Note: the PDK is modified. The flow below ran on IHP SG13G2 with a modified .lib file, in which the cells' delays, pin capacitances and power were randomly rescaled. The results are therefore not those of the original IHP SG13G2. The other PDK files (.lef, .gds, wire RC) are unchanged.

## src/rtl/sprite_line_scheduler.sv

```systemverilog
// sprite_line_scheduler
// Holds a CPU-written sprite attribute table. During horizontal blanking it
// reprograms a small pool of sprite detector slots with the sprites that
// cross the next scanline. The writes go out over the shared register bus.
// Optional feature macro: SPRITE_SCHED_OVERFLOW_EN. It enables the sticky
// overflow flag and the control register that clears it.
//
// Handshake: there is no back-pressure. Each sched_write_o pulse lasts one
// cycle and is one complete register write, with sched_index_o and
// sched_value_o valid in that same cycle. The detectors must accept it.
//
// State is visible to bound checkers as state_q: 0 idle, 1 clear, 2 scan,
// 3 load.
module sprite_line_scheduler #(
  parameter int          NUM_SPRITES   = 16,
  parameter int          NUM_SLOTS     = 4,
  parameter logic [11:0] SLOT_BASE     = 12'h000,
  parameter logic [11:0] TABLE_BASE    = 12'h100,
  parameter int          H_BLANK_START = 640,
  parameter int          V_TOTAL       = 525
) (
  input  logic        clk,
  input  logic        reset,
  input  logic [9:0]  raster_x,
  input  logic [9:0]  raster_y,
  input  logic        register_write_i,
  input  logic [11:0] register_index_i,
  input  logic [15:0] register_write_value_i,
  output logic        sched_write_o,
  output logic [11:0] sched_index_o,
  output logic [15:0] sched_value_o,
  output logic        busy_o,
  output logic        overflow_o
);

  localparam int IW = (NUM_SPRITES > 1) ? $clog2(NUM_SPRITES) : 1;
  localparam int SW = $clog2(NUM_SLOTS + 1);
  localparam int CW = (NUM_SLOTS > 1) ? $clog2(NUM_SLOTS) : 1;

  localparam logic [1:0] ST_IDLE  = 2'd0;
  localparam logic [1:0] ST_CLEAR = 2'd1;
  localparam logic [1:0] ST_SCAN  = 2'd2;
  localparam logic [1:0] ST_LOAD  = 2'd3;

  // Attribute table
  logic [9:0] tbl_x     [NUM_SPRITES];
  logic [9:0] tbl_y     [NUM_SPRITES];
  logic [3:0] tbl_shape [NUM_SPRITES];
  logic       tbl_en    [NUM_SPRITES];

  // Scheduler state
  logic [1:0]    state_q;
  logic [9:0]    target_q;
  logic [IW-1:0] n_q;
  logic [SW-1:0] slot_q;
  logic [CW-1:0] clr_q;
  logic [1:0]    fld_q;

  // CPU table write decode: entry n, field k lives at TABLE_BASE + 4*n + k
  logic [11:0]   tbl_off;
  logic          tbl_wr;
  logic [IW-1:0] wr_n;

  assign tbl_off = register_index_i - TABLE_BASE;
  assign tbl_wr  = register_write_i && (register_index_i >= TABLE_BASE) &&
                   (tbl_off < 12'(4 * NUM_SPRITES));
  assign wr_n    = tbl_off[IW+1:2];

  // Scan helpers: the 10-bit modular distance makes y near 1023 wrap onto low lines
  logic [9:0] y_diff;
  logic       cur_hit;
  logic       last_n;
  logic       slots_full;
  logic       trigger;
  logic [9:0] next_line;

  assign y_diff     = target_q - tbl_y[n_q];
  assign cur_hit    = tbl_en[n_q] && (y_diff[9:4] == 6'd0);
  assign last_n     = (n_q == IW'(NUM_SPRITES - 1));
  assign slots_full = (slot_q == SW'(NUM_SLOTS));
  assign trigger    = (raster_x == 10'(H_BLANK_START));
  assign next_line  = (raster_y == 10'(V_TOTAL - 1)) ? 10'd0 : raster_y + 10'd1;
  assign busy_o     = (state_q != ST_IDLE);

  // Table storage: accepts CPU writes in every state, fields truncated like the detector
  always_ff @(posedge clk) begin
    if (reset) begin
      for (int i = 0; i < NUM_SPRITES; i++) begin
        tbl_x[i]     <= '0;
        tbl_y[i]     <= '0;
        tbl_shape[i] <= '0;
        tbl_en[i]    <= 1'b0;
      end
    end else if (tbl_wr) begin
      case (tbl_off[1:0])
        2'd0:    tbl_x[wr_n]     <= register_write_value_i[9:0];
        2'd1:    tbl_y[wr_n]     <= register_write_value_i[9:0];
        2'd2:    tbl_shape[wr_n] <= register_write_value_i[3:0];
        default: tbl_en[wr_n]    <= (register_write_value_i != 16'd0);
      endcase
    end
  end

  // Scheduler FSM: one slot write or one table probe per cycle; bus outputs are registered
  always_ff @(posedge clk) begin
    if (reset) begin
      state_q       <= ST_IDLE;
      target_q      <= '0;
      n_q           <= '0;
      slot_q        <= '0;
      clr_q         <= '0;
      fld_q         <= '0;
      sched_write_o <= 1'b0;
      sched_index_o <= '0;
      sched_value_o <= '0;
    end else begin
      sched_write_o <= 1'b0;
      sched_index_o <= '0;
      sched_value_o <= '0;
      case (state_q)
        ST_IDLE: begin
          if (trigger) begin
            target_q <= next_line;
            n_q      <= '0;
            slot_q   <= '0;
            clr_q    <= '0;
            fld_q    <= '0;
            state_q  <= ST_CLEAR;
          end
        end
        ST_CLEAR: begin
          sched_write_o <= 1'b1;
          sched_index_o <= SLOT_BASE + 12'(clr_q) * 12'd4 + 12'd3;
          sched_value_o <= 16'd0;
          if (clr_q == CW'(NUM_SLOTS - 1)) state_q <= ST_SCAN;
          else                             clr_q   <= clr_q + CW'(1);
        end
        ST_SCAN: begin
          // A hit with all slots used is dropped here (and flagged when enabled)
          if (cur_hit && !slots_full) begin
            fld_q   <= 2'd0;
            state_q <= ST_LOAD;
          end else if (last_n) begin
            state_q <= ST_IDLE;
          end else begin
            n_q <= n_q + IW'(1);
          end
        end
        default: begin
          sched_write_o <= 1'b1;
          sched_index_o <= SLOT_BASE + 12'(slot_q) * 12'd4 + 12'(fld_q);
          case (fld_q)
            2'd0:    sched_value_o <= {6'd0, tbl_x[n_q]};
            2'd1:    sched_value_o <= {6'd0, tbl_y[n_q]};
            2'd2:    sched_value_o <= {12'd0, tbl_shape[n_q]};
            default: sched_value_o <= 16'd1;
          endcase
          if (fld_q == 2'd3) begin
            slot_q <= slot_q + SW'(1);
            if (last_n) begin
              state_q <= ST_IDLE;
            end else begin
              n_q     <= n_q + IW'(1);
              state_q <= ST_SCAN;
            end
          end else begin
            fld_q <= fld_q + 2'd1;
          end
        end
      endcase
    end
  end

`ifdef SPRITE_SCHED_OVERFLOW_EN
  logic ovf_set;
  logic ctrl_wr;
  logic ovf_q;

  assign ovf_set    = (state_q == ST_SCAN) && cur_hit && slots_full;
  assign ctrl_wr    = register_write_i &&
                      (register_index_i == TABLE_BASE + 12'(4 * NUM_SPRITES));
  assign overflow_o = ovf_q;

  // Sticky overflow flag: a new overflow beats a simultaneous clear
  always_ff @(posedge clk) begin
    if (reset)        ovf_q <= 1'b0;
    else if (ovf_set) ovf_q <= 1'b1;
    else if (ctrl_wr) ovf_q <= 1'b0;
  end
`else
  assign overflow_o = 1'b0;
`endif

endmodule
```

## config.mk

```make
export PLATFORM = ihp-sg13g2
export DESIGN_NAME = sprite_line_scheduler
export DESIGN_NICKNAME = d
export VERILOG_FILES = /design/src/rtl/sprite_line_scheduler.sv
export SDC_FILE = /design/constraint.sdc
export NUM_CORES = 1
export LEC_CHECK = 0
export BUFFER_PORTS_ARGS = -buffer_cell sg13g2_buf_2
export CORE_ASPECT_RATIO = 1.25
export CORE_MARGIN = 25
export CORE_UTILIZATION = 50
export DETAILED_ROUTE_END_ITERATION = 7
export GPL_ROUTABILITY_DRIVEN = 0
export HOLD_SLACK_MARGIN = 0.06
export LIB_FILES = /design/modified/sg13g2_stdcell_typ_1p20V_25C.lib
export MAX_ROUTING_LAYER = Metal4
export PLACE_DENSITY = 0.8
export SKIP_LAST_GASP = 1
export SYNTH_ARGS = -nofsm -noshare
export SYNTH_HDL_FRONTEND = slang
export SYNTH_SLANG_ARGS = --single-unit
```

## constraint.sdc

```tcl
create_clock -name clk -period 5.55 [get_ports clk]
set_input_delay 0.8325 -clock clk [delete_from_list [all_inputs] [get_ports clk]]
set_output_delay 0.8325 -clock clk [all_outputs]
set_load 0.05 [all_outputs]
```

## ihp-sg13g2_excerpts/config.mk

```make
# Some lines of ihp-sg13g2/config.mk
# A value set with ?= is a default, which the design's own settings replace.
export DONT_USE_CELLS += \
sg13g2_lgcp_1 \
sg13g2_sighold \
sg13g2_slgcp_1 \
sg13g2_dfrbp_2
export CORE_MARGIN ?= 17.5
export PLACE_DENSITY ?= 0.65
export MIN_ROUTING_LAYER    ?= Metal2
export MAX_ROUTING_LAYER    ?= Metal5
```

## ihp-sg13g2_excerpts/tech.lef

```lef
# Some lines of ihp-sg13g2/lef/sg13g2_tech.lef
LAYER Metal2
  TYPE ROUTING ;
  DIRECTION VERTICAL ;
  PITCH 0.48 ;
  WIDTH 0.20 ;
END Metal2
LAYER Metal3
  TYPE ROUTING ;
  DIRECTION HORIZONTAL ;
  PITCH 0.42 ;
  WIDTH 0.20 ;
END Metal3
LAYER Metal4
  TYPE ROUTING ;
  DIRECTION VERTICAL ;
  PITCH 0.48 ;
  WIDTH 0.20 ;
END Metal4
LAYER Metal5
  TYPE ROUTING ;
  DIRECTION HORIZONTAL ;
  PITCH 0.42 ;
  WIDTH 0.20 ;
END Metal5
# Some lines of ihp-sg13g2/lef/sg13g2_stdcell.lef
SITE CoreSite
  CLASS CORE ;
  SIZE 0.48 BY 3.78 ;
END CoreSite
```

## ihp-sg13g2_excerpts/setRC.tcl

```tcl
# Some lines of ihp-sg13g2/setRC.tcl
# kohm/um and pF/um, for estimates until the routed wires are extracted.
set_layer_rc -layer Metal2 -resistance 2.53519E-03 -capacitance 1.69121E-04
set_layer_rc -layer Metal3 -resistance 1.54329E-03 -capacitance 1.82832E-04
set_layer_rc -layer Metal4 -resistance 6.31424E-04 -capacitance 1.66454E-04
set_layer_rc -layer Metal5 -resistance 6.84051E-04 -capacitance 8.57431E-05
set_wire_rc -signal -resistance 2.07259E-03 -capacitance 1.73072E-04
set_wire_rc -clock -resistance 2.48603E-03 -capacitance 1.44812E-04
```

## ihp-sg13g2_excerpts/modified/cells.lib

```liberty
/* modified .lib (not the original values) */
/* An excerpt, not the whole library; the values are the modified ones that the flow read. Cells:
   for some kinds of gate, the type with the most total area after synthesis of run 1. Some cells of
   the worst setup path after synthesis of run 1 are included. Delay tables are given for some arcs
   of that path, cut to the rows and columns near its slews and loads. Where several tables fit an
   arc's edges, the slowest sets its delay; tables that set no delay on this path are left out.
   Further tables are examples, with their first few index points only. Everything else is left out.
   */
/* /design/modified/sg13g2_stdcell_typ_1p20V_25C.lib (modified) */
library (sg13g2_stdcell_typ_1p20V_25C) {
  delay_model : table_lookup;
  capacitive_load_unit (1,pf);
  leakage_power_unit : "1pW";
  time_unit : "1ns";
  voltage_unit : "1V";
  input_threshold_pct_fall : 50;
  input_threshold_pct_rise : 50;
  nom_voltage : 1.2;
  output_threshold_pct_fall : 50;
  output_threshold_pct_rise : 50;
  slew_lower_threshold_pct_fall : 20;
  slew_lower_threshold_pct_rise : 20;
  slew_upper_threshold_pct_fall : 80;
  slew_upper_threshold_pct_rise : 80;
  power_lut_template (POWER_7x7ds1) {
    variable_1 : input_transition_time;
    variable_2 : total_output_net_capacitance;
  }
  lu_table_template (TIMING_DELAY_7x7ds1) {
    variable_1 : input_net_transition;
    variable_2 : total_output_net_capacitance;
  }
  power_lut_template (passive_POWER_7x1ds1) {
    variable_1 : input_transition_time;
  }
  cell (sg13g2_a21o_1) {
    area : 12.7008;
    pin (X) {
      direction : "output";
      function : "((A1*A2)+B1)";
      max_capacitance : 0.3;
      timing () {
        related_pin : "B1";
        timing_sense : positive_unate;
        timing_type : combinational;
        when : "(A1 * !A2)";
        cell_fall (TIMING_DELAY_7x7ds1) {
          index_1 ("0.0186, 0.0966");
          index_2 ("0.001, 0.0234, 0.039");
          values ( \
            "0.087436, 0.15011, 0.18498", \
            "0.118874, 0.181909, 0.217087" \
          );
        }
      }
    }
    pin (A1) {
      direction : "input";
      capacitance : 0.00293499;
    }
    pin (A2) {
      direction : "input";
      capacitance : 0.00303193;
    }
    pin (B1) {
      direction : "input";
      capacitance : 0.00284216;
    }
  }
  cell (sg13g2_a21oi_1) {
    area : 9.072;
    cell_leakage_power : 53.8042;
    pin (Y) {
      direction : "output";
      function : "!((A1*A2)+B1)";
      max_capacitance : 0.3;
    }
    pin (A1) {
      direction : "input";
      capacitance : 0.00325503;
    }
    pin (A2) {
      direction : "input";
      capacitance : 0.00329345;
    }
    pin (B1) {
      direction : "input";
      capacitance : 0.00310855;
    }
  }
  cell (sg13g2_and2_1) {
    area : 9.072;
    cell_leakage_power : 97.7031;
    pin (X) {
      direction : "output";
      function : "(A*B)";
      max_capacitance : 0.3;
      timing () {
        related_pin : "A";
        timing_sense : positive_unate;
        timing_type : combinational;
        cell_rise (TIMING_DELAY_7x7ds1) {
          index_1 ("0.0186, 0.0966, 0.174");
          index_2 ("0.001, 0.0234");
          values ( \
            "0.0709383, 0.144538", \
            "0.105381, 0.180022", \
            "0.127984, 0.203509" \
          );
        }
      }
    }
    pin (A) {
      direction : "input";
      capacitance : 0.00269511;
    }
    pin (B) {
      direction : "input";
      capacitance : 0.00268829;
    }
  }
  cell (sg13g2_buf_1) {
    area : 7.2576;
    cell_leakage_power : 59.5712;
    pin (X) {
      direction : "output";
      function : "A";
      max_capacitance : 0.3;
    }
    pin (A) {
      direction : "input";
      capacitance : 0.00167491;
    }
  }
  cell (sg13g2_buf_8) {
    area : 23.5872;
    pin (X) {
      direction : "output";
      function : "A";
      max_capacitance : 2.4;
      timing () {
        related_pin : "A";
        timing_sense : positive_unate;
        timing_type : combinational;
        cell_fall (TIMING_DELAY_7x7ds1) {
          index_1 ("0.0186, 0.0966");
          index_2 ("0.001, 0.1872");
          values ( \
            "0.0983436, 0.200591", \
            "0.156309, 0.260444" \
          );
        }
      }
    }
    pin (A) {
      direction : "input";
      capacitance : 0.00633868;
    }
  }
  cell (sg13g2_dfrbpq_1) {
    area : 48.9888;
    cell_leakage_power : 408.413;
    pin (Q) {
      direction : "output";
      function : "IQ";
      max_capacitance : 0.3;
      timing () {
        related_pin : "CLK";
        timing_sense : non_unate;
        timing_type : rising_edge;
        cell_rise (TIMING_DELAY_7x7ds1) {
          index_1 ("0.0186, 0.0966");
          index_2 ("0.001, 0.0234");
          values ( \
            "0.203206, 0.288023", \
            "0.252048, 0.337613" \
          );
        }
      }
    }
    pin (CLK) {
      direction : "input";
      capacitance : 0.00288047;
      internal_power () {
        rise_power (passive_POWER_7x1ds1) {
          index_1 ("0.0186, 0.0966, 0.174");
          values ( \
            "0.0149132, 0.0143917, 0.0144273" \
          );
        }
      }
    }
    pin (D) {
      direction : "input";
      capacitance : 0.0014764;
    }
    pin (RESET_B) {
      direction : "input";
      capacitance : 0.00529013;
    }
    ff (IQ,IQN) {
      clear : "RESET_B'";
      clocked_on : "CLK";
      next_state : "D";
    }
  }
  cell (sg13g2_inv_1) {
    area : 5.4432;
    cell_leakage_power : 42.8422;
    pin (Y) {
      direction : "output";
      function : "!(A)";
      max_capacitance : 0.3;
      timing () {
        related_pin : "A";
        timing_sense : negative_unate;
        timing_type : combinational;
        cell_rise (TIMING_DELAY_7x7ds1) {
          index_1 ("0.0186, 0.0966");
          index_2 ("0.001, 0.0234");
          values ( \
            "0.0189195, 0.0781051", \
            "0.0366467, 0.117189" \
          );
        }
      }
    }
    pin (A) {
      direction : "input";
      capacitance : 0.00215059;
    }
  }
  cell (sg13g2_mux2_1) {
    area : 18.144;
    pin (X) {
      direction : "output";
      function : "(!S*A0)+(S*A1)";
      max_capacitance : 0.3;
      timing () {
        related_pin : "A1";
        timing_sense : positive_unate;
        timing_type : combinational;
        cell_fall (TIMING_DELAY_7x7ds1) {
          index_1 ("0.0186, 0.0966");
          index_2 ("0.001, 0.0234");
          values ( \
            "0.14937, 0.264523", \
            "0.19816, 0.314833" \
          );
        }
      }
    }
    pin (A0) {
      direction : "input";
      capacitance : 0.00241908;
    }
    pin (A1) {
      direction : "input";
      capacitance : 0.00250961;
    }
    pin (S) {
      direction : "input";
      capacitance : 0.00439377;
    }
  }
  cell (sg13g2_mux4_1) {
    area : 38.1024;
    cell_leakage_power : 302.234;
    pin (X) {
      direction : "output";
      function : "(A0*(!S0*!S1))+(A1*(S0*!S1))+(A2*(!S0*S1))+(A3*(S0*S1))";
      max_capacitance : 0.3;
      internal_power () {
        related_pin : "S1";
        rise_power (POWER_7x7ds1) {
          index_1 ("0.0186, 0.0966, 0.174");
          index_2 ("0.001, 0.0234, 0.039");
          values ( \
            "0.0148729, 0.0154713, 0.0155627", \
            "0.0154597, 0.0161845, 0.0162321", \
            "0.0160036, 0.0165518, 0.0166958" \
          );
        }
      }
    }
    pin (A0) {
      direction : "input";
      capacitance : 0.00242069;
    }
    pin (A1) {
      direction : "input";
      capacitance : 0.00240097;
    }
    pin (A2) {
      direction : "input";
      capacitance : 0.00241951;
    }
    pin (A3) {
      direction : "input";
      capacitance : 0.00247324;
    }
    pin (S0) {
      direction : "input";
      capacitance : 0.00717644;
    }
    pin (S1) {
      direction : "input";
      capacitance : 0.0043657;
    }
  }
  cell (sg13g2_nand2b_1) {
    area : 9.072;
    cell_leakage_power : 69.4537;
    pin (Y) {
      direction : "output";
      function : "!(!A_N*B)";
      max_capacitance : 0.3;
    }
    pin (A_N) {
      direction : "input";
      capacitance : 0.0017489;
    }
    pin (B) {
      direction : "input";
      capacitance : 0.00235979;
    }
  }
  cell (sg13g2_nand4_1) {
    area : 10.8864;
    pin (Y) {
      direction : "output";
      function : "!(A*B*C*D)";
      max_capacitance : 0.3;
      timing () {
        related_pin : "C";
        timing_sense : negative_unate;
        timing_type : combinational;
        cell_rise (TIMING_DELAY_7x7ds1) {
          index_1 ("0.0186, 0.0966");
          index_2 ("0.001, 0.0234, 0.039");
          values ( \
            "0.0421049, 0.123321, 0.178228", \
            "0.0815094, 0.178406, 0.234427" \
          );
        }
      }
    }
    pin (A) {
      direction : "input";
      capacitance : 0.0022394;
    }
    pin (B) {
      direction : "input";
      capacitance : 0.00234807;
    }
    pin (C) {
      direction : "input";
      capacitance : 0.00236267;
    }
    pin (D) {
      direction : "input";
      capacitance : 0.00233949;
    }
  }
  cell (sg13g2_nor2_1) {
    area : 7.2576;
    cell_leakage_power : 38.1448;
    pin (Y) {
      direction : "output";
      function : "!(A+B)";
      max_capacitance : 0.3;
      timing () {
        related_pin : "A";
        timing_sense : negative_unate;
        timing_type : combinational;
        cell_rise (TIMING_DELAY_7x7ds1) {
          index_1 ("0.0186, 0.0966");
          index_2 ("0.001, 0.0234, 0.039");
          values ( \
            "0.0427869, 0.176375, 0.26795", \
            "0.0669228, 0.208121, 0.300003" \
          );
        }
      }
    }
    pin (A) {
      direction : "input";
      capacitance : 0.00218929;
    }
    pin (B) {
      direction : "input";
      capacitance : 0.00210172;
    }
  }
  cell (sg13g2_o21ai_1) {
    area : 9.072;
    cell_leakage_power : 98.7792;
    pin (Y) {
      direction : "output";
      function : "!((A1+A2)*B1)";
      max_capacitance : 0.3;
      timing () {
        related_pin : "A1";
        timing_sense : negative_unate;
        timing_type : combinational;
        cell_rise (TIMING_DELAY_7x7ds1) {
          index_1 ("0.0186, 0.0966");
          index_2 ("0.001, 0.0234, 0.039");
          values ( \
            "0.0588205, 0.196792, 0.291266", \
            "0.0839065, 0.225308, 0.320031" \
          );
        }
      }
      internal_power () {
        related_pin : "B1";
        rise_power (POWER_7x7ds1) {
          index_1 ("0.0186, 0.0966");
          index_2 ("0.001, 0.0234");
          values ( \
            "0.00321062, 0.00418424", \
            "0.00291987, 0.00373678" \
          );
        }
      }
    }
    pin (A1) {
      direction : "input";
      capacitance : 0.00343898;
    }
    pin (A2) {
      direction : "input";
      capacitance : 0.00340741;
    }
    pin (B1) {
      direction : "input";
      capacitance : 0.00327382;
    }
  }
  cell (sg13g2_or3_1) {
    area : 12.7008;
    cell_leakage_power : 93.8807;
    pin (X) {
      direction : "output";
      function : "(A+B+C)";
      max_capacitance : 0.3;
      timing () {
        related_pin : "B";
        timing_sense : positive_unate;
        timing_type : combinational;
        cell_fall (TIMING_DELAY_7x7ds1) {
          index_1 ("0.0186, 0.0966");
          index_2 ("0.001, 0.0234, 0.039");
          values ( \
            "0.138356, 0.219342, 0.260208", \
            "0.168774, 0.250049, 0.291356" \
          );
        }
      }
    }
    pin (A) {
      direction : "input";
      capacitance : 0.00233481;
    }
    pin (B) {
      direction : "input";
      capacitance : 0.00227487;
    }
    pin (C) {
      direction : "input";
      capacitance : 0.00216277;
    }
  }
  cell (sg13g2_tiehi) {
    area : 7.2576;
    cell_leakage_power : 45.8722;
    pin (L_HI) {
      direction : "output";
      function : "1";
    }
  }
  cell (sg13g2_xnor2_1) {
    area : 14.5152;
    cell_leakage_power : 122.703;
    pin (Y) {
      direction : "output";
      function : "!(A^B)";
      max_capacitance : 0.3;
      timing () {
        related_pin : "A";
        timing_sense : non_unate;
        timing_type : combinational;
        cell_rise (TIMING_DELAY_7x7ds1) {
          index_1 ("0.0186, 0.0966");
          index_2 ("0.001, 0.0234, 0.039");
          values ( \
            "0.0777864, 0.266573, 0.395176", \
            "0.117171, 0.312574, 0.441697" \
          );
        }
      }
    }
    pin (A) {
      direction : "input";
      capacitance : 0.00539692;
    }
    pin (B) {
      direction : "input";
      capacitance : 0.00488478;
    }
  }
}
```

# results with the modified .lib
After elaboration in Yosys (flattened, before gate mapping)
Memories as Yosys holds them, arrays and structs flattened. A register that Yosys moved wholly into a read port is not among the register bits. Cells that the tools add are included.

Output and inout port bits: 31. Word-level logic and storage cells: 137. Bits in writable memories: 400. Register bits after elaboration: 52. Memories: 4.

Memories: tbl_x (words 16, width 10, rd ports 1, clocked after Yosys merged registers in 1, write ports 16, RTL line 46) `logic [9:0] tbl_x [NUM_SPRITES];`; tbl_y (words 16, width 10, rd ports 1, clocked after Yosys merged registers in 1, write ports 16, RTL line 47) `logic [9:0] tbl_y [NUM_SPRITES];`; tbl_shape (words 16, width 4, rd ports 1, clocked after Yosys merged registers in 1, write ports 16, RTL line 48) `logic [3:0] tbl_shape [NUM_SPRITES];`; tbl_en (words 16, width 1, rd ports 1, clocked after Yosys merged registers in 1, write ports 16, RTL line 49) `logic tbl_en [NUM_SPRITES];`.

$add $sub $neg: 9. Magnitude comparators: 2. Reductions and logical operators: 29. Multiplexer cells: 63. Equality and inequality tests: 19. Bitwise gates (word level): 2.

Operator list (count): 4-bit 2-to-1 mux (17); 10-bit 2-to-1 mux (3); 10-bit one-hot mux with 3 select lines (1); 1-bit 2-to-1 mux (24); 10-bit equality test (second input constant) (2); 2-bit 2-to-1 mux (10); 10-bit OR reduction (2); 16-bit nonzero test (1); 12-bit by 9-bit >= comparator with 1-bit output (second input constant) (1); 12-bit by 7-bit < comparator with 1-bit output (second input constant) (1); 2-bit one-hot mux with 3 select lines (2); 4-bit one-hot mux with 3 select lines (1); 6-bit one-hot mux with 2 select lines (1); 4-bit AND reduction (3); 12-bit by 9-bit subtractor with 12-bit output (second input constant) (1); 10-bit by 1-bit adder with 10-bit output (second input constant) (1); 2-bit equality test (second input constant) (5); 2-bit != test (second input constant) (5); 10-bit subtractor (1); 4-bit OR reduction (2); 5-bit by 2-bit adder with 6-bit output (1); 2-bit by 1-bit equality test with 1-bit output (second input constant) (3); 2-bit zero test (3); 6-bit zero test (1); other kinds (22) (32).

Depth between registers and ports, before layout
Gate-level depths: netlist of run 1.

Depth in word-level cells: 9. Gate-level depth with buffers: 17. Depth with buffers taken out: 11.

Least setup slack after synthesis of run 1
Ideal clock, no wire load.

Path type: reg-to-reg. From: register with a tool-made name. To: register with a tool-made name. Arrival time: 2791 ps. Period minus slack after synthesis: 2961 ps. Cell stages (with the launch flop): 17. Setup time: 169 ps. Setup slack: 2589 ps. Path through: dfrbpq_1 > buf_16 > buf_16 > mux2_1 > mux4_1 > mux2_1 > buf_4 > or3_1 > buf_4 > a21o_1 > nand4_1 > nand4_1 > or4_1 > a21o_1 > buf_8 > a21oi_2 > mux2_1.

Use of the excerpt's cells after synthesis of run 1
Instances and area: dfrbpq_1 (count 443, total area 21702.0 um2); mux4_1 (count 104, total area 3962.6 um2); o21ai_1 (count 426, total area 3864.7 um2); nand2b_1 (count 418, total area 3792.1 um2); buf_1 (count 260, total area 1887.0 um2); mux2_1 (count 67, total area 1215.6 um2); nor2_1 (count 112, total area 812.9 um2); a21oi_1 (count 27, total area 244.9 um2); buf_8 (count 9, total area 212.3 um2); xnor2_1 (count 9, total area 130.6 um2); inv_1 (count 22, total area 119.8 um2); nand4_1 (count 11, total area 119.8 um2); a21o_1 (count 8, total area 101.6 um2); and2_1 (count 10, total area 90.7 um2); or3_1 (count 4, total area 50.8 um2); tiehi (count 1, total area 7.3 um2); other types (19) (count 593, total area 5045.3 um2); total (count 2524, total area 43360.0 um2).

Cell delays on the worst setup path before layout of run 1
Ideal clock, no wire load.

Path type: reg-to-reg. Clock arrival at the launching flip-flop: 0.0000 ns.

Arc by arc: dfrbpq_1 (pins CLK to Q, edge in and out rise to rise, slew at the input 0.0000 ns, output load 0.0128 pF, arc delay 0.2362 ns); buf_16 (pins A to X, edge in and out rise to rise, slew at the input 0.0813 ns, output load 0.0390 pF, arc delay 0.1464 ns); buf_16 (pins A to X, edge in and out rise to rise, slew at the input 0.0413 ns, output load 0.0464 pF, arc delay 0.1185 ns); mux2_1 (pins S to X, edge in and out rise to fall, slew at the input 0.0413 ns, output load 0.0024 pF, arc delay 0.2349 ns); mux4_1 (pins A3 to X, edge in and out fall to fall, slew at the input 0.0523 ns, output load 0.0086 pF, arc delay 0.3267 ns); mux2_1 (pins A1 to X, edge in and out fall to fall, slew at the input 0.0854 ns, output load 0.0026 pF, arc delay 0.1996 ns); buf_4 (pins A to X, edge in and out fall to fall, slew at the input 0.0549 ns, output load 0.0147 pF, arc delay 0.1395 ns); or3_1 (pins B to X, edge in and out fall to fall, slew at the input 0.0429 ns, output load 0.0026 pF, arc delay 0.1537 ns); buf_4 (pins A to X, edge in and out fall to fall, slew at the input 0.0360 ns, output load 0.0093 pF, arc delay 0.1195 ns); a21o_1 (pins A2 to X, edge in and out fall to fall, slew at the input 0.0360 ns, output load 0.0084 pF, arc delay 0.1250 ns); nand4_1 (pins C to Y, edge in and out fall to rise, slew at the input 0.0420 ns, output load 0.0024 pF, arc delay 0.0595 ns); nand4_1 (pins C to Y, edge in and out rise to fall, slew at the input 0.0623 ns, output load 0.0022 pF, arc delay 0.1302 ns); or4_1 (pins B to X, edge in and out fall to fall, slew at the input 0.0902 ns, output load 0.0087 pF, arc delay 0.2545 ns); a21o_1 (pins B1 to X, edge in and out fall to fall, slew at the input 0.0652 ns, output load 0.0062 pF, arc delay 0.1209 ns); buf_8 (pins A to X, edge in and out fall to fall, slew at the input 0.0379 ns, output load 0.0149 pF, arc delay 0.1204 ns); a21oi_2 (pins A2 to Y, edge in and out fall to rise, slew at the input 0.0342 ns, output load 0.0044 pF, arc delay 0.0647 ns); mux2_1 (pins S to X, edge in and out rise to fall, slew at the input 0.0472 ns, output load 0.0030 pF, arc delay 0.2413 ns).

Arrival time: 2.7914 ns. Required time: 5.3807 ns. Setup slack: 2.5893 ns.

# results with the modified .lib
==> results of run 1 <==
[sequential cells by signal, summed over array words and instances (netlist names), named ones only]
| signal | flops |
|---|---|
| slot_q | 3 |
| sched_index_o | 5 |
| tbl_en | 16 |
| target_q | 10 |
| state_q | 2 |
| tbl_x | 160 |
| sched_value_o | 10 |
| fld_q | 2 |
| clr_q | 2 |
| n_q | 4 |
| sched_write_o | 1 |
| tbl_y | 160 |
| tbl_shape | 64 |
[cell usage after synthesis, drive strengths merged]
cell,number
inv,22
nor2b,18
a221oi,9
tiehi,1
nor3,10
nor2,113
mux4,104
buf,298
and2,10
a22oi,15
or2,5
nand3b,2
xnor2,9
mux2,67
or4,3
and3,6
a21o,8
or3,4
nor4,15
nand4,11
xor2,5
tielo,1
nand2,453
o21ai,426
a21oi,29
nand2b,418
nand3,19
dfrbpq,443
[where the power goes]
part	switching (mW)	internal, mW
registers	0.000142	5.81
clock network	0.859	2.99
logic	0.114	0.117
total	0.973	8.91
[metrics by stage]
step | hold WS [ns] | instance area, µm² | std cells
finish | 0.372 | 49500 | 3076
global route | 0.384 | 49500 | 3076
CTS | 0.374 | 49500 | 3075
detailed placement | 0.357 | 46500 | 3009
global placement | 0.354 | 46500 | 3009
floorplan | 0.325 | 46700 | 2979
[cell families after synthesis]
family | Yosys count | share of synthesized area
simple gates | 1087 | 0.206
compound gates | 487 | 0.105
flops | 443 | 0.501
buf+inv | 320 | 0.0641
mux | 171 | 0.119
xor+xnor | 14 | 0.00469
other cells | 2 | 0.000335
[area by class of cell]
cell class                 instances  area (µm²)  area share
antenna                            1        5.44    0.000110
clock buffer                      65        2950      0.0596
clock inverter                     1        18.1    0.000367
inverter                          22         120     0.00242
multi-input combinational       1759       18900       0.381
sequential                       443       21700       0.439
tie                              457        3320      0.0670
timing repair buffer             328        2510      0.0507
[layout by cell type, fill, tap and decap left out, types with 6 or more instances in the layout]
cell | synthesis | routed
sg13g2_buf_2 | 14 | 70
sg13g2_mux4_1 | 104 | 104
sg13g2_nand2b_1 | 418 | 418
sg13g2_nor2_1 | 112 | 112
sg13g2_nor3_1 | 10 | 10
sg13g2_xnor2_1 | 9 | 9
sg13g2_dfrbpq_1 | 443 | 443
sg13g2_and2_1 | 10 | 10
sg13g2_tiehi | 1 | 443
sg13g2_inv_1 | 22 | 22
sg13g2_a21o_1 | 8 | 8
sg13g2_a21oi_1 | 27 | 27
sg13g2_nor2b_1 | 18 | 18
sg13g2_buf_1 | 260 | 258
sg13g2_nand3_1 | 19 | 19
sg13g2_a22oi_1 | 15 | 15
sg13g2_mux2_1 | 67 | 67
sg13g2_nand2_1 | 452 | 452
sg13g2_a221oi_1 | 9 | 9
sg13g2_buf_16 | 7 | 65
sg13g2_tielo | 1 | 14
sg13g2_and3_1 | 6 | 6
sg13g2_nand4_1 | 11 | 11
sg13g2_o21ai_1 | 426 | 426
sg13g2_nor4_1 | 15 | 15
[metal layers]
layer / wire length (µm) / part of all wire / global-route usage
Metal4: 3940 / 0.046 / 0.00376
Metal5: 0 / 0 / -
Metal2: 45700 / 0.53 / 0.238
Metal3: 36600 / 0.42 / 0.142
[worst min-delay path, stage by stage, from the launching register on]
cell             delay [ns]
sg13g2_dfrbpq_1        0.23
sg13g2_nand2b_1        0.05
sg13g2_o21ai_1         0.04
[worst paths after layout]
check,start,end,slack [ns],depth (start not counted)
worst max-delay path,flip-flop,n_q[1],1.37,14
worst min-delay path,tbl_x[11][8],tbl_x[11][8],0.37,2
worst max register to register,flip-flop,n_q[1],1.37,14
worst min register to register,tbl_x[11][8],tbl_x[11][8],0.37,2
==> flow_summary.yaml, run 1 <==
timing:
  finalSetupViolations: 0
  finClkSkew_ns: 0.0136
  fanout_violations: 0
  grt_setup_unrepaired: "false"
  drv_slew: 0
  hold_violations: 0
  worst_slew_margin_rel: 0.725
  max_freq_mhz: 239
  max_slew.worst_pin.slew_ns: 0.689
  timing.setup.tns_ns: 0
  timing.final.ws_setup_ns: 1.37
  share_of_the_cycle_needed_by_the_critical_path_after_routing: 0.753
  post-route-min-period_ns: 4.18
global_route:
  track_usage: 0.129
  pin_count_of_the_biggest_net_entering_global_routing: 9
  first_global_vias: 19000
  wire_length_of_the_first_global_routing_pass_um: 133000
  grt_antenna_before_repair: 1
  overflow: 0
clock_network:
  cts.repair_timing.setup_buffer_count: 0
  post_cts_resized: 0
  path_clk_slew_ns: 0.04
  cts_tree: "built"
  tritoncts.num_buffers: 65
  tritoncts_num_sinks: 443
  cts_root_buffer: "sg13g2_buf_16"
  cts_max_path_buffers: 3
  htree_levels: 3
  clock_latency_ns: 0.46
  hold_buffers: 0
floorplanning:
  floorplan.initialDensity: 0.508
  floorplan.core_area_um2: 85400
  rows: 86
  die_footprint_um2: 119000
  well_tap_count: 0
  die_h_um: 379
  die_width_um: 313
  io-pin-count: 82
synthesis:
  synth_seq_cells: 443
  synth-seq-area-share: 0.501
  synth.yosys.warnings: 1
  yosys-top-cells-area: "sg13g2_dfrbpq_1 50%, sg13g2_mux4_1 9.1%, sg13g2_o21ai_1 8.9%, sg13g2_nand2b_1 8.7%, sg13g2_nand2_1 7.6%"
  cell_type_contributing_the_most_total_cell_area_after_synthesis: "sg13g2_dfrbpq_1"
  syn_inst: 2524
  synth_largest_type_area_fraction: 0.501
  synth.cell_area_um2: 43400
  synth_area_per_cell_um2: 17.2
  synth.lib_cells_used.distinct: 35
finish:
  final_util: 0.580
  post_route_cells_drive_above_1_share: 0.0455
  n_fill_cell: 4331
  nNetsFinal: 3127
  syn_to_final_growth_pct: 14.1
drt:
  route.vias.total: 19000
  drt_iter0_drc: 1388
  routed_wire_length_per_instance_um: 28.1
  drt_first_pass_iters: 5
  drc: 0
  ant_nets: 0
  finalWirelength_um: 86300
  post_drt_via_cell_ratio: 6.18
pwr:
  cellPowerDensity_nw_per_um2: 200
  totalPowerFinal_mw: 9.89
  cellLeakagePower_nw: 1920
  vdd_drop_max_mv: 4.75
worst_hold_path:
  hold_class: "flip-flop to flip-flop"
setup_path:
  timing.critical_path.to_type: "flip-flop"
  worstPathMaxFanout: 8
  critical_path_arrival_ns: 4.43
  buf_inv_stages_crit_path: 3
  worstPathCellList: "buf_2 -> buf_1 -> buf_1 -> mux2_1 -> mux4_1 -> mux2_1 -> xnor2_1 -> and2_1 -> a221oi_1 -> nand4_1 -> or4_1 -> a21o_1 -> a21o_1 -> a221oi_1"
  critical_path.top_delay_family: "multiplexers"
  criticalPathCategory: "flip-flop to flip-flop"
  crit_path_max_incr_delay_ns: 0.41
  worst_ep_required_time_ns: 5.80
  crit_path_start_kind: "flip-flop"
  critical-path-slowest-cell: "sg13g2_dfrbpq_1"
placement:
  post-place-ws_ns: 1.45
  dp_hpwl_um: 66100
  port_buffers: 67
status:
  run_status: "finished, final reports clean"
job:
  drv_cap: 0
(Power assumes the default switching activity.)
==> inputs of run 2 (changes only) <==
clock period = 4.1 ns   (was 5.55 ns; I/O delays follow)
# results with the modified .lib
==> run 2 against run 1 <==
Effect of this change:
- power is 35% higher
- sequential share of layout area is 0.13 points lower
- sequential cell count stayed put
- cell count is 0.62% higher
- largest cell class unchanged
- non-clock buffer count is 20 higher
- routed wire length is 3.1% higher
- highest routed layer unchanged
- setup slack worse by 0.92 ns
- clock skew is 0.0034 ns lower
- sequential power is 35% higher
- largest power group unchanged
- clock power is 35% higher
==> flow_summary.yaml, run 2 (same netlist as run 1, synthesis figures left out) <==
finish:
  post-route-cell-area_um2: 49600
  layout_top_registers: "tbl_x (160), tbl_y (160), tbl_shape (64)"
  post_route_cells_drive_above_1_share: 0.0472
  syn_to_final_growth_pct: 14.5
  sequential_cell_area_um2: 21700
  num_antenna_cells: 0
  instances_no_fill: 3095
  final_common_cell: "sg13g2_nand2_1"
  multi_input_comb_area_um2: 18900
  mostFrequentLayoutCells: "452 x sg13g2_nand2_1, 443 x sg13g2_dfrbpq_1, 443 x sg13g2_tiehi"
  final_util: 0.582
  n_fill_cell: 4347
  nNetsFinal: 3147
setup_path:
  worstPathMaxFanout: 8
  timing.critical_path.to_type: "flip-flop"
  worst_ep_required_time_ns: 4.34
  crit_path_start_kind: "flip-flop"
  criticalPathCategory: "flip-flop to flip-flop"
  critical_path_arrival_ns: 3.89
timing:
  fin_hold_ws_ns: 0.371
  finClkSkew_ns: 0.0102
  timing.setup.tns_ns: 0
  post-route-min-period_ns: 3.65
  share_of_the_cycle_needed_by_the_critical_path_after_routing: 0.890
  finalSetupViolations: 0
  max_slew.worst_pin.slew_ns: 0.645
  fanout_violations: 0
  max_freq_mhz: 274
  drv_slew: 0
  worst_slew_margin_rel: 0.743
  timing.final.ws_setup_ns: 0.453
  grt_setup_unrepaired: "false"
  hold_violations: 0
global_route:
  wire_length_of_the_first_global_routing_pass_um: 137000
  first_global_vias: 19200
  pin_count_of_the_biggest_net_entering_global_routing: 9
  track_usage: 0.134
  overflow: 0
  grt_antenna_before_repair: 0
clock_network:
  htree_levels: 3
  cts_max_path_buffers: 3
  clock_latency_ns: 0.46
  post_cts_resized: 0
  hold_buffers: 0
  tritoncts.num_buffers: 65
  cts_root_buffer: "sg13g2_buf_16"
  cts.repair_timing.setup_buffer_count: 0
  tritoncts_num_sinks: 443
  path_clk_slew_ns: 0.04
  cts_tree: "built"
drt:
  ant_nets: 0
  route.vias.total: 19300
  drt_iter0_drc: 1181
  drc: 0
  finalWirelength_um: 89000
  drt_first_pass_iters: 5
  post_drt_via_cell_ratio: 6.22
  routed_wire_length_per_instance_um: 28.7
floorplanning:
  die_h_um: 379
  well_tap_count: 0
  io-pin-count: 82
  rows: 86
  die_footprint_um2: 119000
  die_width_um: 313
  floorplan.initialDensity: 0.508
  floorplan.core_area_um2: 85400
placement:
  post-place-ws_ns: 0.365
  port_buffers: 67
  dp_hpwl_um: 68300
  place_inst: 3029
  placement.cell_area_um2: 46700
pwr:
  totalPowerFinal_mw: 13.4
  cellPowerDensity_nw_per_um2: 270
  vdd_drop_max_mv: 12.7
  cellLeakagePower_nw: 1920
status:
  run_status: "finished, final reports clean"
job:
  drv_cap: 0
worst_hold_path:
  hold_class: "flip-flop to flip-flop"
-- run 2: cell type report --
class | count | area share
clock buffer | 65 | 0.0594
clock inverter | 1 | 0.000366
inverter | 22 | 0.00241
multi-input combinational | 1759 | 0.380
sequential | 443 | 0.437
tie | 457 | 0.0668
timing repair buffer | 348 | 0.0537
-- run 2: final timing paths --
path	start	end	depth (start not counted)	slack, ns
worst max register to register	flip-flop	flip-flop	12	0.45
worst min register to register	tbl_x[15][6]	tbl_x[15][6]	2	0.37
worst max-delay path	flip-flop	flip-flop	12	0.45
worst min-delay path	tbl_x[15][6]	tbl_x[15][6]	2	0.37
-- run 2: report_power, final --
part	switching, mW	internal, mW
registers	0.000212	7.87
clock network	1.17	4.04
logic	0.157	0.160
total	1.32	12.1
-- run 2: critical path, stage by stage, from the launching register on --
cell	delay, ns
sg13g2_dfrbpq_1	0.39
sg13g2_buf_1	0.46
sg13g2_buf_1	0.29
sg13g2_mux4_1	0.51
sg13g2_mux2_1	0.36
sg13g2_or3_1	0.23
sg13g2_a21o_1	0.16
sg13g2_nand4_1	0.07
sg13g2_nand4_1	0.19
sg13g2_or4_1	0.28
sg13g2_a21o_1	0.17
sg13g2_a21o_1	0.13
sg13g2_a221oi_1	0.19
-- run 2: layer usage --
metal   GRT usage  vias up  wire, µm
Metal1          -     9560         -
Metal2      0.247     8989     46700
Metal3      0.145      701     37500
Metal4    0.00541        0      4840
Metal5          -        -         0
==> inputs of run 3 (changes only) <==
ABC_AREA = 1   (was default)
# results with the modified .lib
==> run 3 against run 2 <==
Effect of this change:
- combinational power grew to 5.4 times the previous value
- cell count increased by 5.2%
- sequential power grew 1%
- clock power about the same
- area after synthesis fell by 5.4%
- count of clock-buffer cells in the layout unchanged
- sequential share of layout area is 2.6 points higher
- setup slack better by 0.26 ns
- non-clock buffer count decreased by 15
- register-to-register slack better by 0.26 ns
- largest power group unchanged
==> flow_summary.yaml, run 3 <==
status:
  run_status: "finished, final reports clean"
global_route:
  grt_antenna_before_repair: 1
  pin_count_of_the_biggest_net_entering_global_routing: 9
  wire_length_of_the_first_global_routing_pass_um: 130000
  first_global_vias: 18600
  track_usage: 0.134
  overflow: 0
setup_path:
  worstPathMaxFanout: 8
  criticalPathCategory: "flip-flop to flip-flop"
  critical_path_arrival_ns: 3.65
  crit_path_start_kind: "flip-flop"
  worst_ep_required_time_ns: 4.37
  timing.critical_path.to_type: "flip-flop"
  reg2regPathDepth: 13
drt:
  drt_iter0_drc: 1385
  routed_wire_length_per_instance_um: 26.1
  drt_first_pass_iters: 5
  metal4_wirelength_um: 6700
  ant_nets: 0
  finalWirelength_um: 85100
  drc: 0
  metal3RoutedLength_um: 36000
  route.layer.metal2.wl_um: 42300
  post_drt_via_cell_ratio: 5.92
  route.vias.total: 19300
clock_network:
  path_clk_slew_ns: 0.04
  tritoncts_num_sinks: 443
  post_cts_resized: 0
  htree_levels: 3
  cts.repair_timing.setup_buffer_count: 0
  tritoncts.num_buffers: 65
  hold_buffers: 0
  clock_latency_ns: 0.46
  cts_root_buffer: "sg13g2_buf_16"
  cts_tree: "built"
  cts_max_path_buffers: 3
timing:
  timing.setup.tns_ns: 0
  share_of_the_cycle_needed_by_the_critical_path_after_routing: 0.825
  hold_violations: 0
  grt_setup_unrepaired: "false"
  drv_slew: 0
  post-route-min-period_ns: 3.38
  fanout_violations: 0
  max_freq_mhz: 296
  max_slew.worst_pin.slew_ns: 0.517
  finalSetupViolations: 0
  finClkSkew_ns: 0.0129
  worst_slew_margin_rel: 0.794
synthesis:
  yosys-top-cells-area: "sg13g2_dfrbpq_1 53%, sg13g2_a22oi_1 10%, sg13g2_inv_1 7.4%, sg13g2_a21oi_1 5.1%, sg13g2_nor2_1 4.5%"
  simple_gate_fraction_of_synth_area: 0.118
  cell_type_contributing_the_most_total_cell_area_after_synthesis: "sg13g2_dfrbpq_1"
  area_fraction_in_compound_gates_after_synthesis: 0.197
  synth.lib_cells_used.distinct: 36
  synth.mux.area_fraction: 0.00531
  ys_top_cells_by_count: "556 x sg13g2_inv_1, 443 x sg13g2_dfrbpq_1, 389 x sg13g2_a22oi_1, 254 x sg13g2_nor2_1, 229 x sg13g2_a21oi_1"
  synth_area_per_cell_um2: 15.3
  synthXorXnorAreaFrac: 0.00283
  synth_comb_area_leader: "compound AO/OA/AOI/OAI gates"
  synth.cell_area_um2: 41000
  synth_seq_cells: 443
  synthMostInstantiatedCell: "sg13g2_inv_1"
  synth_largest_type_area_fraction: 0.529
  synth.yosys.warnings: 1
  synth-seq-area-share: 0.529
  syn_inst: 2673
  synth_ff_type: "sg13g2_dfrbpq_1"
pwr:
  cellLeakagePower_nw: 1770
  vdd_drop_max_mv: 5.45
  cellPowerDensity_nw_per_um2: 317
  seqPwrFrac: 0.535
  netSwitchingFraction: 0.141
  share_comb_of_total_power: 0.115
  internal_power_mw: 12.8
  net-switching-power_mw: 2.10
  clock_share_of_power: 0.350
worst_hold_path:
  min_path_cells: 2
  hold_class: "input port to flip-flop"
finish:
  final_util: 0.578
  nNetsFinal: 3308
  num_antenna_cells: 0
  syn_to_final_growth_pct: 14.4
  final_common_cell: "sg13g2_inv_1"
  post_route_cells_drive_above_1_share: 0.0605
  layout_top_registers: "tbl_x (160), tbl_y (160), tbl_shape (64)"
  mostFrequentLayoutCells: "556 x sg13g2_inv_1, 443 x sg13g2_dfrbpq_1, 443 x sg13g2_tiehi"
placement:
  port_buffers: 67
  dp_hpwl_um: 66700
floorplanning:
  well_tap_count: 0
  floorplan.core_area_um2: 81100
  io-pin-count: 82
  floorplan.initialDensity: 0.506
  die_h_um: 370
  die_footprint_um2: 113000
  die_width_um: 306
  rows: 84
job:
  drv_cap: 0
==> run 3: critical path, stage by stage, from the launching register on <==
cell and delay (ns):
sg13g2_dfrbpq_1 0.39, sg13g2_buf_1 0.28, sg13g2_buf_1 0.30, sg13g2_buf_1 0.32, sg13g2_buf_1 0.35, sg13g2_buf_1 0.30, sg13g2_buf_1 0.30, sg13g2_buf_1 0.30
sg13g2_o21ai_1 0.09, sg13g2_a21oi_1 0.07, sg13g2_nor3_1 0.05, sg13g2_nor3_1 0.25, sg13g2_o21ai_1 0.10, sg13g2_a21oi_1 0.09
==> run 3: cell families (layout without fill, tap and decap cells) <==
logic type                count (synthesis)  in the layout
AOI/OAI and AO/OA                       804            804
other                                     2            457
buffers and inverters                   835            963
and+or+nand+nor                         569            569
xor gates and xnor gates                  8              8
DFF                                     443            443
muxes                                    12             12
==> run 3: area by class of cell <==
cell class | count | area (µm²)
inverter | 564 | 3100
clock buffer | 65 | 2950
fill | 4395 | 34200
sequential | 443 | 21700
tie | 457 | 3320
clock inverter | 1 | 18.1
multi-input combinational | 1393 | 13300
timing repair buffer | 333 | 2550
==> run 3: metrics by stage <==
stage	hold slack (ns)	total power [mW]	area (µm²)	cells	setup slack, ns
floorplan	0.322	9.72	44300	3128	1.73
global placement	0.335	9.70	43900	3190	0.960
detailed placement	0.350	9.73	43900	3190	0.910
CTS	0.307	14.8	46900	3256	0.834
global route	0.297	15.2	46900	3256	0.487
finish	0.355	14.9	46900	3256	0.718
==> run 3: path summary, 6_finish.rpt <==
check,from,endpoint,slack (ns)
max,flip-flop,sched_value_o[5],0.72
min,raster_y[0],target_q[0],0.35
max reg2reg,flip-flop,sched_value_o[5],0.72
min reg2reg,target_q[4],target_q[4],0.36
==> run 3: layer usage <==
metal   global-route usage  up-vias  part of all wire
Metal1                   -     9848                 -
Metal5                   -        -                 0
Metal4             0.00671        0             0.079
Metal2               0.245     8639              0.50
Metal3               0.146      804              0.42
==> run 3: power groups by stage <==
stage	sequential [mW]	clock, mW	combinational (mW)
after floorplan	8.04	0	1.67
after global placement	8.06	0	1.64
after detailed placement	8.06	0	1.67
after CTS	7.95	5.20	1.68
after global routing	7.95	5.35	1.86
final	7.96	5.20	1.71
